## config.mk

```make
export PLATFORM = ihp-sg13g2
export DESIGN_NAME = phase_scheduler_flat
export DESIGN_NICKNAME = d
export VERILOG_FILES = /design/src/rtl/phase_scheduler_if.sv /design/src/rtl/phase_scheduler.sv /design/src/flat_wrapper.sv
export SDC_FILE = /design/constraint.sdc
export NUM_CORES = 1
export LEC_CHECK = 0
export BUFFER_PORTS_ARGS = -buffer_cell sg13g2_buf_2
export CAP_MARGIN = 20
export CORE_MARGIN = 20
export CORE_UTILIZATION = 59
export CTS_CLUSTER_DIAMETER = 200
export DETAILED_ROUTE_END_ITERATION = 16
export PLACE_DENSITY = 0.9
export SLEW_MARGIN = 20
export SYNTH_ARGS = -nofsm -noshare
export SYNTH_HDL_FRONTEND = slang
export SYNTH_SLANG_ARGS = --single-unit
```

## constraint.sdc

```tcl
create_clock -name CLOCK_50 -period 2 [get_ports CLOCK_50]
set_input_delay 0.1 -clock CLOCK_50 [delete_from_list [all_inputs] [get_ports CLOCK_50]]
set_output_delay 0.1 -clock CLOCK_50 [all_outputs]
set_load 0.01 [all_outputs]
```

## src/rtl/phase_scheduler_if.sv

```systemverilog
// Intersection phase scheduler bus: sensor/button inputs, lamp, state and timer outputs.
interface phase_scheduler_if;
  logic       x;
  logic       ped_req;
  logic [1:0] hwy;
  logic [1:0] cntry;
  logic       walk;
  logic       ped_pending;
  logic [2:0] stateD;
  logic [7:0] secs_left;

  modport master (output x, ped_req,
                  input  hwy, cntry, walk, ped_pending, stateD, secs_left);
  modport slave  (input  x, ped_req,
                  output hwy, cntry, walk, ped_pending, stateD, secs_left);
endinterface

```

## src/rtl/phase_scheduler.sv

```systemverilog
// Intersection phase scheduler: highway / country / pedestrian right-of-way with a
// shared 1 s prescaler and 8-bit seconds down-counter reloaded on every phase entry.
module phase_scheduler #(
  parameter int TICK_DIV  = 50_000_000,
  parameter int HWY_MIN   = 10,
  parameter int YEL_T     = 3,
  parameter int ALLRED_T  = 2,
  parameter int CNTRY_MAX = 15,
  parameter int PED_T     = 8
) (
  input  logic              CLOCK_50,
  input  logic              reset,
  phase_scheduler_if.slave  bus
);

  localparam int              PW_W       = (TICK_DIV > 1) ? $clog2(TICK_DIV) : 1;
  localparam logic [PW_W-1:0] PRE_RELOAD = PW_W'(TICK_DIV - 1);

  typedef enum logic [2:0] {
    HG = 3'b000, HY = 3'b001, AR1 = 3'b010, CG = 3'b011,
    CY = 3'b100, AR2 = 3'b101, PW = 3'b110, BAD = 3'b111
  } state_e;

  state_e          state_q, state_d;
  logic [7:0]      secs_q, secs_d;
  logic [PW_W-1:0] presc_q, presc_d;
  logic            ped_q, ped_d;
  logic            x_q, x_d;
  logic            last_cntry_q, last_cntry_d;
  logic            expired, tick, enter_pw, enter_cg;
  logic [1:0]      hwy_l, cntry_l;
  logic            walk_l;

  function automatic logic [7:0] dur(input state_e s);
    case (s)
      HY, CY:   dur = 8'(YEL_T);
      AR1, AR2: dur = 8'(ALLRED_T);
      CG:       dur = 8'(CNTRY_MAX);
      PW:       dur = 8'(PED_T);
      default:  dur = 8'(HWY_MIN);
    endcase
  endfunction

  assign expired = (secs_q == 8'd0);
  assign tick    = (presc_q == '0);

  always_comb begin
    state_d = state_q;
    case (state_q)
      HG:  if (expired && (x_q || ped_q)) state_d = HY;
      HY:  if (expired) state_d = AR1;
      AR1: if (expired) begin
             if (x_q && ped_q) state_d = last_cntry_q ? PW : CG;
             else if (ped_q)   state_d = PW;
             else if (x_q)     state_d = CG;
             else              state_d = HG;
           end
      CG:  if (!x_q || expired) state_d = CY;
      CY:  if (expired) state_d = AR2;
      PW:  if (expired) state_d = AR2;
      AR2: if (expired) state_d = HG;
      default: state_d = HG;
    endcase

    // Any phase change restarts both the prescaler and the seconds counter.
    if (state_d != state_q) begin
      secs_d  = dur(state_d);
      presc_d = PRE_RELOAD;
    end else begin
      presc_d = tick ? PRE_RELOAD : presc_q - 1'b1;
      secs_d  = (tick && !expired) ? secs_q - 8'd1 : secs_q;
    end

    enter_pw     = (state_d == PW) && (state_q != PW);
    enter_cg     = (state_d == CG) && (state_q != CG);
    ped_d        = enter_pw ? 1'b0 : (ped_q | bus.ped_req);
    last_cntry_d = enter_cg ? 1'b1 : (enter_pw ? 1'b0 : last_cntry_q);
    x_d          = bus.x;
  end

  always_ff @(posedge CLOCK_50) begin
    if (reset) begin
      state_q      <= HG;
      secs_q       <= 8'(HWY_MIN);
      presc_q      <= PRE_RELOAD;
      ped_q        <= 1'b0;
      last_cntry_q <= 1'b1;
      x_q          <= 1'b0;
    end else begin
      state_q      <= state_d;
      secs_q       <= secs_d;
      presc_q      <= presc_d;
      ped_q        <= ped_d;
      last_cntry_q <= last_cntry_d;
      x_q          <= x_d;
    end
  end

  // Lamp code: G=00, Y=01, R=10.
  always_comb begin
    hwy_l   = 2'b10;
    cntry_l = 2'b10;
    walk_l  = 1'b0;
    case (state_q)
      HG: hwy_l   = 2'b00;
      HY: hwy_l   = 2'b01;
      CG: cntry_l = 2'b00;
      CY: cntry_l = 2'b01;
      PW: walk_l  = 1'b1;
      default: ;
    endcase
  end

  assign bus.hwy         = hwy_l;
  assign bus.cntry       = cntry_l;
  assign bus.walk        = walk_l;
  assign bus.ped_pending = ped_q;
  assign bus.stateD      = state_q;
  assign bus.secs_left   = secs_q;

endmodule

```

## src/flat_wrapper.sv

```systemverilog
// flat-port wrapper written by rule: the top's interface ports become plain ports
module phase_scheduler_flat 
#(
  parameter int TICK_DIV  = 50_000_000,
  parameter int HWY_MIN   = 10,
  parameter int YEL_T     = 3,
  parameter int ALLRED_T  = 2,
  parameter int CNTRY_MAX = 15,
  parameter int PED_T     = 8
)
  (CLOCK_50, reset, bus_x, bus_ped_req, bus_hwy, bus_cntry, bus_walk, bus_ped_pending, bus_stateD, bus_secs_left);
  phase_scheduler_if bus_i ();
  input  logic CLOCK_50;
  input  logic reset;
  input wire logic [$bits(bus_i.x)-1:0] bus_x;
  input wire logic [$bits(bus_i.ped_req)-1:0] bus_ped_req;
  output wire logic [$bits(bus_i.hwy)-1:0] bus_hwy;
  output wire logic [$bits(bus_i.cntry)-1:0] bus_cntry;
  output wire logic [$bits(bus_i.walk)-1:0] bus_walk;
  output wire logic [$bits(bus_i.ped_pending)-1:0] bus_ped_pending;
  output wire logic [$bits(bus_i.stateD)-1:0] bus_stateD;
  output wire logic [$bits(bus_i.secs_left)-1:0] bus_secs_left;
  assign bus_i.x = bus_x;
  assign bus_i.ped_req = bus_ped_req;
  assign bus_hwy = bus_i.hwy;
  assign bus_cntry = bus_i.cntry;
  assign bus_walk = bus_i.walk;
  assign bus_ped_pending = bus_i.ped_pending;
  assign bus_stateD = bus_i.stateD;
  assign bus_secs_left = bus_i.secs_left;
  phase_scheduler #(.TICK_DIV(TICK_DIV), .HWY_MIN(HWY_MIN), .YEL_T(YEL_T), .ALLRED_T(ALLRED_T), .CNTRY_MAX(CNTRY_MAX), .PED_T(PED_T)) u_core (.CLOCK_50(CLOCK_50), .reset(reset), .bus(bus_i));
endmodule
```

# ---- After elaboration in Yosys (flattened, before gate mapping)
# Index checks and enable logic that the tools add are counted.
dict set report classes {
  addsub 2
  eq_ne 15
  bitwise_logic 1
  n_mux 17
  reduce_logical 19
}
# operator count
set op_table {}
lappend op_table {{$mux W3} 9}
lappend op_table {{$logic_not A26 Y1} 1}
lappend op_table {{$sub A26 B1 Y26 const B} 1}
lappend op_table {{$eq A3 B3 Y1 const B} 6}
lappend op_table {{$pmux W3 S6} 1}
lappend op_table {{$mux W8} 2}
lappend op_table {{$pmux W4 S4} 1}
lappend op_table {{$eq A3 B2 Y1 const B} 4}
lappend op_table {{$reduce_or A2 Y1} 5}
lappend op_table {{$logic_not A8 Y1} 1}
lappend op_table {{$pmux W2 S2} 2}
lappend op_table {{$sub A8 B1 Y8 const B} 1}
lappend op_table {{$eq A3 B1 Y1 const B} 2}
lappend op_table {{$logic_and A1 B1 Y1} 5}
lappend op_table {{$logic_not A3 Y1} 1}
lappend op_table {{$ne A3 B2 Y1 const B} 1}
lappend op_table {{$ne A3 B3 Y1} 1}
lappend op_table {{$ne A3 B3 Y1 const B} 1}
lappend op_table {{$reduce_or A3 Y1} 1}
lappend op_table {{$logic_not A1 Y1} 2}
lappend op_table {{$logic_or A1 B1 Y1} 2}
lappend op_table {{$mux W2} 1}
lappend op_table {{$reduce_bool A2 Y1} 1}
lappend op_table {{$mux W1} 1}
lappend op_table {{$or A1 B1 Y1} 1}
dict set report word_totals {
  reg_bits 40
}

# ---- Logic depth before layout (Yosys ltp)
# Gate-level depths: netlist of the first run.
dict set report depth {
  word_depth 9
  depth_mapped 9
}

# ---- Least setup slack after synthesis of the first run
# OpenSTA, ideal clock, no wires.
dict set report synth_timing {
  path_type {reg2reg}
  startpoint {register u_core.presc_q[0]}
  endpoint {register u_core.secs_q[6] (netlist: u_core.bus.secs_left[6])}
  required_time_ns 1.883
  stages_incl_launch_ff 9
  t_arrival_ns 1.264
  setup_ns 0.117
  synth_period_minus_slack_ns 1.381
  path_slack_ns 0.619
  n_path_buf 2
  path_cell_list {dfrbpq_1 > or4_1 > buf_2 > nor3_2 > nand4_1 > buf_4 > nor3_2 > mux2_1 > and2_1}
}
dict set report synth_between {
  elab_chain_len 3
}
# element line
set synth_lines {}
lappend synth_lines {{from (decl)} phase_scheduler.sv:26} ;# logic [PW_W-1:0] presc_q, presc_d;
lappend synth_lines {{from (signal assigned)} phase_scheduler.sv:92} ;# presc_q <= presc_d;
lappend synth_lines {{$logic_not A26 Y1} phase_scheduler.sv:45} ;# assign tick = (presc_q == '0);
lappend synth_lines {{$logic_and A1 B1 Y1} phase_scheduler.sv:71} ;# secs_d = (tick && !expired) ? secs_q - 8'd1 : secs_q;
lappend synth_lines {{$reduce_bool A2 Y1 (no source line)} -}
lappend synth_lines {{to (signal assigned)} phase_scheduler.sv:84} ;# secs_q <= 8'(HWY_MIN);
lappend synth_lines {{to (signal assigned)} phase_scheduler.sv:91} ;# secs_q <= secs_d;
lappend synth_lines {{to (decl)} phase_scheduler.sv:25} ;# logic [7:0] secs_q, secs_d;
# No other way between the ends.
# A chain may end at the register's enable or synchronous reset.

# ---- Worst setup path in the final report of the first run
dict set report layout_timing {
  startpoint {register u_core.presc_q[0]}
  endpoint {register u_core.presc_q[6]}
}
dict set report layout_between {
  elab_chain_len 2
}
# element
set layout_lines {}
lappend layout_lines {{branches (longest 2 deep; another with $sub A26 B1 Y26)}}
# Parallel ways; which one is timed is not known.

==> impl_summary.md, run 1 <==
Place
After detailed placement, the total cell area comes to roughly 4600 um2. During placement, the flow inserted port buffers numbering 20. The HPWL after detailed placement is around 5600 um. The final weighted congestion in routability-driven placement is 0.5004.

Pwr
The fraction of power spent switching nets is 13.81%. In this run the power spent charging and discharging nets is around 190 uW. Across the VDD grid, the largest voltage drop is 0.002076 V. Sequential cells account for 74.0% of the total power. The total power per unit cell area is approximately 300 nW/um2.

For this design the static power due to leakage is 0.1394 uW. The internal portion of the total power is 1206 uW. The power share of the clock group is 23.3%. The part of the power in combinational logic is 2.7%.

Final layout
The number of inserted diodes is 0. Summing all non-filler instances in the final layout gives an area of ~4700 um2. Relative to the synthesized area, the layout overhead comes to 13.53%.

Cells fill 71.18% of the core in the end. For this run, the post-layout net count is 334. Of the cells placed in the final design, the portion with a size suffix greater than 1 is 11.28%.

Yosys
The yosys synthesis warning count is 1. Of all cell types, the one taking the most synthesized area is sg13g2_dfrbpq_1. Ranked by instance count, the synthesized netlist is headed by sg13g2_dfrbpq_1, sg13g2_nor2_1, sg13g2_nand2_1, sg13g2_o21ai_1, sg13g2_nand3_1.

The number of different library cells in the post-synthesis netlist is 33. By area the synthesized netlist is led by sg13g2_dfrbpq_1, sg13g2_o21ai_1, sg13g2_nor2_1. After synthesis, flip-flops and latches occupy a little under half of the total area. Synthesis handed over a netlist of 260 instances. The average cell area after synthesis is 15.99 um2. The synthesis-stage register bit count is 40. For this run, the leading register cell type out of synthesis is sg13g2_dfrbpq_1. The top-area cell type share of the netlist area is 47.14%. After synthesis the cells add up to about 4200 um2. The cell with the most instances after synthesis is sg13g2_dfrbpq_1.

Clock network
TritonCTS built the clock tree. In this run the post-CTS setup repair buffer count came out at 0. After clock tree synthesis, the clock-pin slew on the worst setup and hold paths is 0.04 ns.

The number of gates given a new drive strength after cts is 0. The number of hold buffers added after CTS was 0. No sink is reached through more buffers than the 2 on the longest clock path.

The number of buffers created by CTS is 9. The maximum level of the CTS H-tree is 3. The clock reaches the later pin of the worst-skew pair after 0.22 ns.

The TritonCTS sink count is 40. The CTS root buffer is sg13g2_buf_4.

Timing
The max-slew violation total from the final report is 0. Setup repair after global routing left no endpoint under its margin. The headroom to the max-slew limit is 88.48%. Based on the critical path, the design can be clocked at up to 583.2 MHz. The final number of hold-violating endpoints came to 0. The worst path uses 85.74% of the clock period.

The final-layout setup total negative slack is 0 ns. The largest clock skew in the final design is 0.005055 ns. The final critical-path required period is 1.715 ns. The number of max-fanout violations in the final report is 0. Setup violations remaining at the end of the flow were counted as 0. The worst-margin pin slew is 0.2889 ns.

Floorplan
The chip height is 123.9 um. For this design the top-level I/O count stands at 21. The core box area is around 6600 um2.

The horizontal die dimension is 123.9 um. The die covers 15360 um2. The tap cell count is 0. The initial standard-cell utilization of the core is 62.70%. The floorplan has 21 rows.

Min path
The hold path startpoint is bus_x. Along the worst hold path, the cell count comes to 2. The path with the worst hold slack has its endpoint at u_core.x_q$_SDFF_PP0_. The type of the worst min-delay path is in -> reg.

Route
The remaining antenna violation count is 0. After detailed routing, the average wire length per cell comes to 21.97 um. The via count is 2010. The remaining design rule violation count is 0. The initial DRC count is between 100 and 150. The first detailed-routing pass ran for 4 iterations.

Using the TritonRoute via totals, the vias-per-cell ratio works out to 6.128. The final layout contains routed wiring with a total length of 7207 um.

Setup path
The kind of cell with the highest combined delay along the critical path is simple AND/OR/NAND/NOR gates. For the worst setup path, the data required time is 2.10 ns. The largest stage delay on the critical path is 0.30 ns. STA classifies the critical path endpoint as a flip-flop. The number of buffers and inverters on the critical path is 2. The number of cells on the worst reg-to-reg path is 7. The setup check on the worst reg-to-reg path leaves a slack of approximately 0.29 ns. The critical setup path kind is reg -> reg. The arrival time reported for the critical path endpoint is 1.81 ns. The critical path goes through or4_1, nor3_2, nand4_1, buf_1, and2_1, buf_1, nand3b_1. The maximum net fanout on the critical path is 8. The worst setup path is launched from a flip-flop. The reg-to-reg critical path startpoint is u_core.presc_q[0]$_SDFF_PP1_.

The most prevalent standard cell on the critical path is sg13g2_buf_1. The slowest stage cell on the critical path is sg13g2_or4_1. The destination of the worst register-to-register timing path is u_core.presc_q[6]$_SDFF_PP1_.

Global route
Global routing used 6.690% of the available tracks across all layers. The number of global-route vias before repair was 1922. The initial antenna violation count was 0. The aggregate global routing overflow is 0. Entering global routing, the biggest net connects 9 pins.

The first global-routing pass estimated 11780 um of wire.

Run
The max-capacitance violation count is 0.

Run status
The flow ran to the end, and the final reports show no timing, DRC or antenna violations.
[registers in the layout (all words and copies together) (netlist names)]
register                count
u_core.bus.ped_pending      1
u_core.x_q                  1
u_core.last_cntry_q         1
u_core.presc_q             26
u_core.bus.secs_left        8
u_core.bus.stateD           3
[stage by stage]
step / std cells / hold slack [ns] / worst slack [ns] / total power (uW)
2_1_floorplan: 299 / 0.1901 / 0.6190 / 1076
4_1_cts: 328 / 0.01782 / 0.2664 / 1407
6_report: 328 / 0.02487 / 0.2852 / 1400
3_5_place_dp: 319 / 0.2545 / 0.2886 / 1083
5_1_grt: 328 / 0.002300 / 0.1719 / 1442
3_3_place_gp: 319 / 0.2532 / 0.3914 / 1082
[worst reg2reg max path: stages, from the launching register on]
cell	delay (ns)
sg13g2_dfrbpq_1	0.21
sg13g2_or4_1	0.30
sg13g2_nor3_2	0.26
sg13g2_nand4_1	0.20
sg13g2_buf_1	0.21
sg13g2_and2_1	0.19
sg13g2_buf_1	0.17
sg13g2_nand3b_1	0.07
[power groups by stage]
stage / registers, uW / logic [uW] / clock network [uW]
floorplan: 1040 / 30.7 / 0
CTS: 1040 / 36.7 / 335
global route: 1040 / 44.1 / 363
detailed placement: 1050 / 36.4 / 0
global placement: 1050 / 36.1 / 0
finish: 1040 / 38.4 / 326
[worst max path at each step]
| stage | from | endpoint | slack, ns | cells after the start |
|---|---|---|---|---|
| floorplan | u_core.presc_q[0]$_SDFF_PP1_ | u_core.bus.secs_left[6]$_SDFFE_PP0P_ | 0.62 | 8 |
| global placement | u_core.presc_q[0]$_SDFF_PP1_ | u_core.presc_q[2]$_SDFF_PP1_ | 0.39 | 7 |
| detailed placement | u_core.presc_q[0]$_SDFF_PP1_ | u_core.presc_q[6]$_SDFF_PP1_ | 0.29 | 7 |
| CTS | u_core.presc_q[0]$_SDFF_PP1_ | u_core.presc_q[6]$_SDFF_PP1_ | 0.27 | 7 |
| global route | u_core.presc_q[0]$_SDFF_PP1_ | u_core.presc_q[6]$_SDFF_PP1_ | 0.17 | 7 |
| finish | u_core.presc_q[0]$_SDFF_PP1_ | u_core.presc_q[6]$_SDFF_PP1_ | 0.29 | 7 |
[cells by family after synthesis]
kind of cell	share of synthesized area (%)
AO/OA/AOI/OAI	12.52
XOR/XNOR	4.190
buffers and inverters	3.841
flip-flops	47.14
multiplexers	1.746
other	0.1746
AND/OR/NAND/NOR	30.38
[layout by cell type, fill, tap and decap left out, drive strengths merged]
cell,n
mux2,4
buf,42
nor4,3
xnor2,6
dfrbpq,40
xor2,6
a21o,7
or3,6
or2,6
nand3,18
nor3,14
nand4,3
a21oi,15
and4,2
a22oi,3
a221oi,5
nor2b,5
o21ai,21
nand2b,10
tiehi,40
inv,6
nand3b,4
or4,2
nor2,24
and2,10
nand2,23
and3,3
[area by class of cell]
type | instances | area, um2
multi-input combinational | 200 | 2030
sequential | 40 | 1960
fill | 321 | 1911
tie | 40 | 290.3
timing repair buffer | 33 | 275.8
clock buffer | 9 | 130.6
inverter | 6 | 32.66
[layer usage]
metal | share of wire [%] | routed length [um] | vias up | GRT usage, %
Metal1 | - | - | 1035 | -
Metal2 | 60 | 4303 | 903 | 19.79
Metal4 | 4.1 | 298 | 0 | 0
Metal5 | 0 | 0 | - | 0
Metal3 | 36 | 2606 | 72 | 8.476
(Power assumes the default switching activity.)
==> run 2, diff against run 1 <==
CORE_MARGIN = default   (was 20)
==> impl_summary.md, run 2 (synthesis gave the netlist of run 1 again) <==
Run status
The run finished with clean final reports.

Setup path
The sum of buffers and inverters on the critical path is 1. In this run the critical register-to-register path is launched from u_core.presc_q[0]$_SDFF_PP1_. STA classifies the critical path startpoint as a flip-flop. The cell family contributing the most delay on the critical path is simple AND/OR/NAND/NOR gates. The slowest stage of the critical path belongs to the cell sg13g2_or4_1. The most numerous cell type found on the critical path is sg13g2_nor3_2. The signal on the critical path passes through or4_1, nor3_2, nand4_1, buf_1, nor3_2, mux2_1, and2_1. On the worst path, the slowest cell contributes a delay of 0.29 ns. The critical path in this run is classified as reg -> reg.

The destination of the worst register-to-register timing path is u_core.bus.secs_left[6]$_SDFFE_PP0P_. The kind of end point of the critical path is a flip-flop. Counting cells, the worst reg-to-reg path comes to 7.

The arrival time reported for the critical path endpoint is approximately 1.8 ns. Along the worst path, the maximum fanout reaches 8. The worst reg-to-reg setup slack is 0.36 ns. At the worst endpoint, the required time is 2.11 ns.

Timing
Setup violations remaining at the end of the flow were counted as 0. Setup repair after global routing left no endpoint under its margin. Final hold analysis gives a worst-case slack of 0.02598 ns. The headroom to the max-slew limit is 89.39%. The final critical-path required period is ~1.6 ns. The final number of hold-violating endpoints was 0. The number of max-fanout violations in the final report is 0. The max-slew violation total from the final report is 0.

The final-layout setup total negative slack is 0 ns. At the pin with the least slew margin, the transition time is between 0.2 and 0.3 ns. The final cycle utilization of the critical path is 82.19%. For the final database, setup skew stands at approximately 0.0048 ns. The maximum achievable frequency is 608.4 MHz.

Route
The final layout contains routed wiring with a total length of approximately 6600 um. After detailed routing, the average wire length per cell comes to 19.99 um. The post-route Metal2 wirelength is 3514 um.

After detailed routing, the number of vias per cell comes to 5.909. The Metal4 wire length is roughly 470 um. The remaining design rule violation count is 0. For this run, the detailed router's first-pass iteration total came to 4.

The routed design uses 2572 um of Metal3 wire. The initial DRC count is 165. The highest layer used for signal routing is Metal4. Summing over every cut layer, the via total after detailed routing is 1938. In this run the remaining antenna-violating nets after routing total 0.

Floorplan
In this run the count of I/O pins placed on the die edge is 21. The core box area is approximately 6600 um2. The flow inserted 0 tap cells. The horizontal die dimension is roughly 120 um. The standard-cell row count is 21.

The die covers 14150 um2. The die is 118.9 um tall. For this configuration, the core starts out at a cell density of 62.70%.

Clock network
Counting every sink on the clock net gives 40. TritonCTS built the clock tree. The number of setup buffers added after CTS is 0. Clock-pin slew was measured on the worst setup and hold paths at 0.04 ns. The number of buffers created by CTS is 9. The maximum level of the CTS H-tree is 3. The number of hold buffers added after cts is 0.

For the worst-skew pair, the clock arrives at the later sink with an insertion delay of 0.22 ns. No sink is reached through more buffers than the 2 on the longest clock path. In this run the clock root is driven by a sg13g2_buf_4. Once the clock tree was built, the resizer swapped 0 gates to a different size.

Final layout
The proportion of layout cells with a drive suffix above 1 is 11.28%. For this run, the post-layout net count is ~330. The area added between synthesis and finish is 13.53%.

The number of flip-flops in the largest register is 26. In the layout the commonest cells are sg13g2_dfrbpq_1, sg13g2_tiehi, sg13g2_nor2_1. 0 antenna diodes ended up in the layout. The register name with the most flops is u_core.presc_q.

Run
The tool flagged a number of max-cap violations equal to 0.

Global route
The global-route usage over all layers is 7.017%. The number of global-route vias before repair came to between 1500 and 2000. The wire length of the first global-routing pass is 11120 um. The initial antenna violation count is 0. After global routing the overflow that remains totals 0. The largest net degree at the start of global routing is 9.

Min path
For hold timing, the worst endpoint is u_core.x_q$_SDFF_PP0_. The cell depth of the worst min-delay path is 2. The hold path startpoint is bus_x. The type of the worst min-delay path is in -> reg.

Pwr
Power comes to 1401 uW. Power spread over the standard cell area amounts to 296.9 nW/um2. The worst-case IR drop observed on VDD is 0.002457 V. The leakage dissipation is 0.1402 uW.

Place
The number of buffers inserted by port buffering is 20. At the end of routability-driven placement, the weighted congestion stood at 0.4924. The wire-length estimate of the detail-placed layout is just over 5000 um.
run 2: cell counts in the layout (fill, tap and decap cells not counted):
No cell type changed its count.
run 2: layer usage:
| layer | vias to the layer above | global-route usage (%) |
|---|---|---|
| Metal1 | 1040 | - |
| Metal2 | 814 | 18.77 |
| Metal5 | - | 0 |
| Metal4 | 0 | 0.8731 |
| Metal3 | 84 | 9.668 |
run 2: how the worst max path moves through the flow:
stage	slack (ns)	to	start	cells past startpoint
2_1_floorplan	0.62	u_core.bus.secs_left[6]$_SDFFE_PP0P_	u_core.presc_q[0]$_SDFF_PP1_	8
3_3_place_gp	0.40	u_core.bus.secs_left[6]$_SDFFE_PP0P_	u_core.presc_q[0]$_SDFF_PP1_	7
3_5_place_dp	0.39	u_core.bus.secs_left[6]$_SDFFE_PP0P_	u_core.presc_q[0]$_SDFF_PP1_	7
4_1_cts	0.37	u_core.bus.secs_left[6]$_SDFFE_PP0P_	u_core.presc_q[0]$_SDFF_PP1_	7
5_1_grt	0.23	u_core.presc_q[19]$_SDFF_PP1_	u_core.bus.stateD[2]$_SDFF_PP0_	7
6_report	0.36	u_core.bus.secs_left[6]$_SDFFE_PP0P_	u_core.presc_q[0]$_SDFF_PP1_	7
run 2: metrics by stage:
step / setup slack [ns] / instance area (um2) / util (%) / cells
floorplan: 0.6190 / 4440 / - / 299
global placement: 0.4026 / 4589 / 69.21 / 319
detailed placement: 0.3853 / 4589 / 69.21 / 319
CTS: 0.3720 / 4719 / 71.18 / 328
global route: 0.2306 / 4719 / 71.18 / 328
finish: 0.3563 / 4719 / 71.18 / 328
run 2: layout make-up:
| cell class | instances | area [um2] |
|---|---|---|
| Clock buffer | 9 | 130.6 |
| Inverter | 6 | 32.66 |
| Tie cell | 40 | 290.3 |
| Multi-Input combinational cell | 200 | 2030 |
| Fill cell | 321 | 1911 |
| Timing Repair Buffer | 33 | 275.8 |
| Sequential cell | 40 | 1960 |
run 2: report_power, final:
part	total, uW	internal, uW	switching, uW
Clock	327	165	162
Combinational	38.2	11.1	27.1
Sequential	1040	1030	5.43
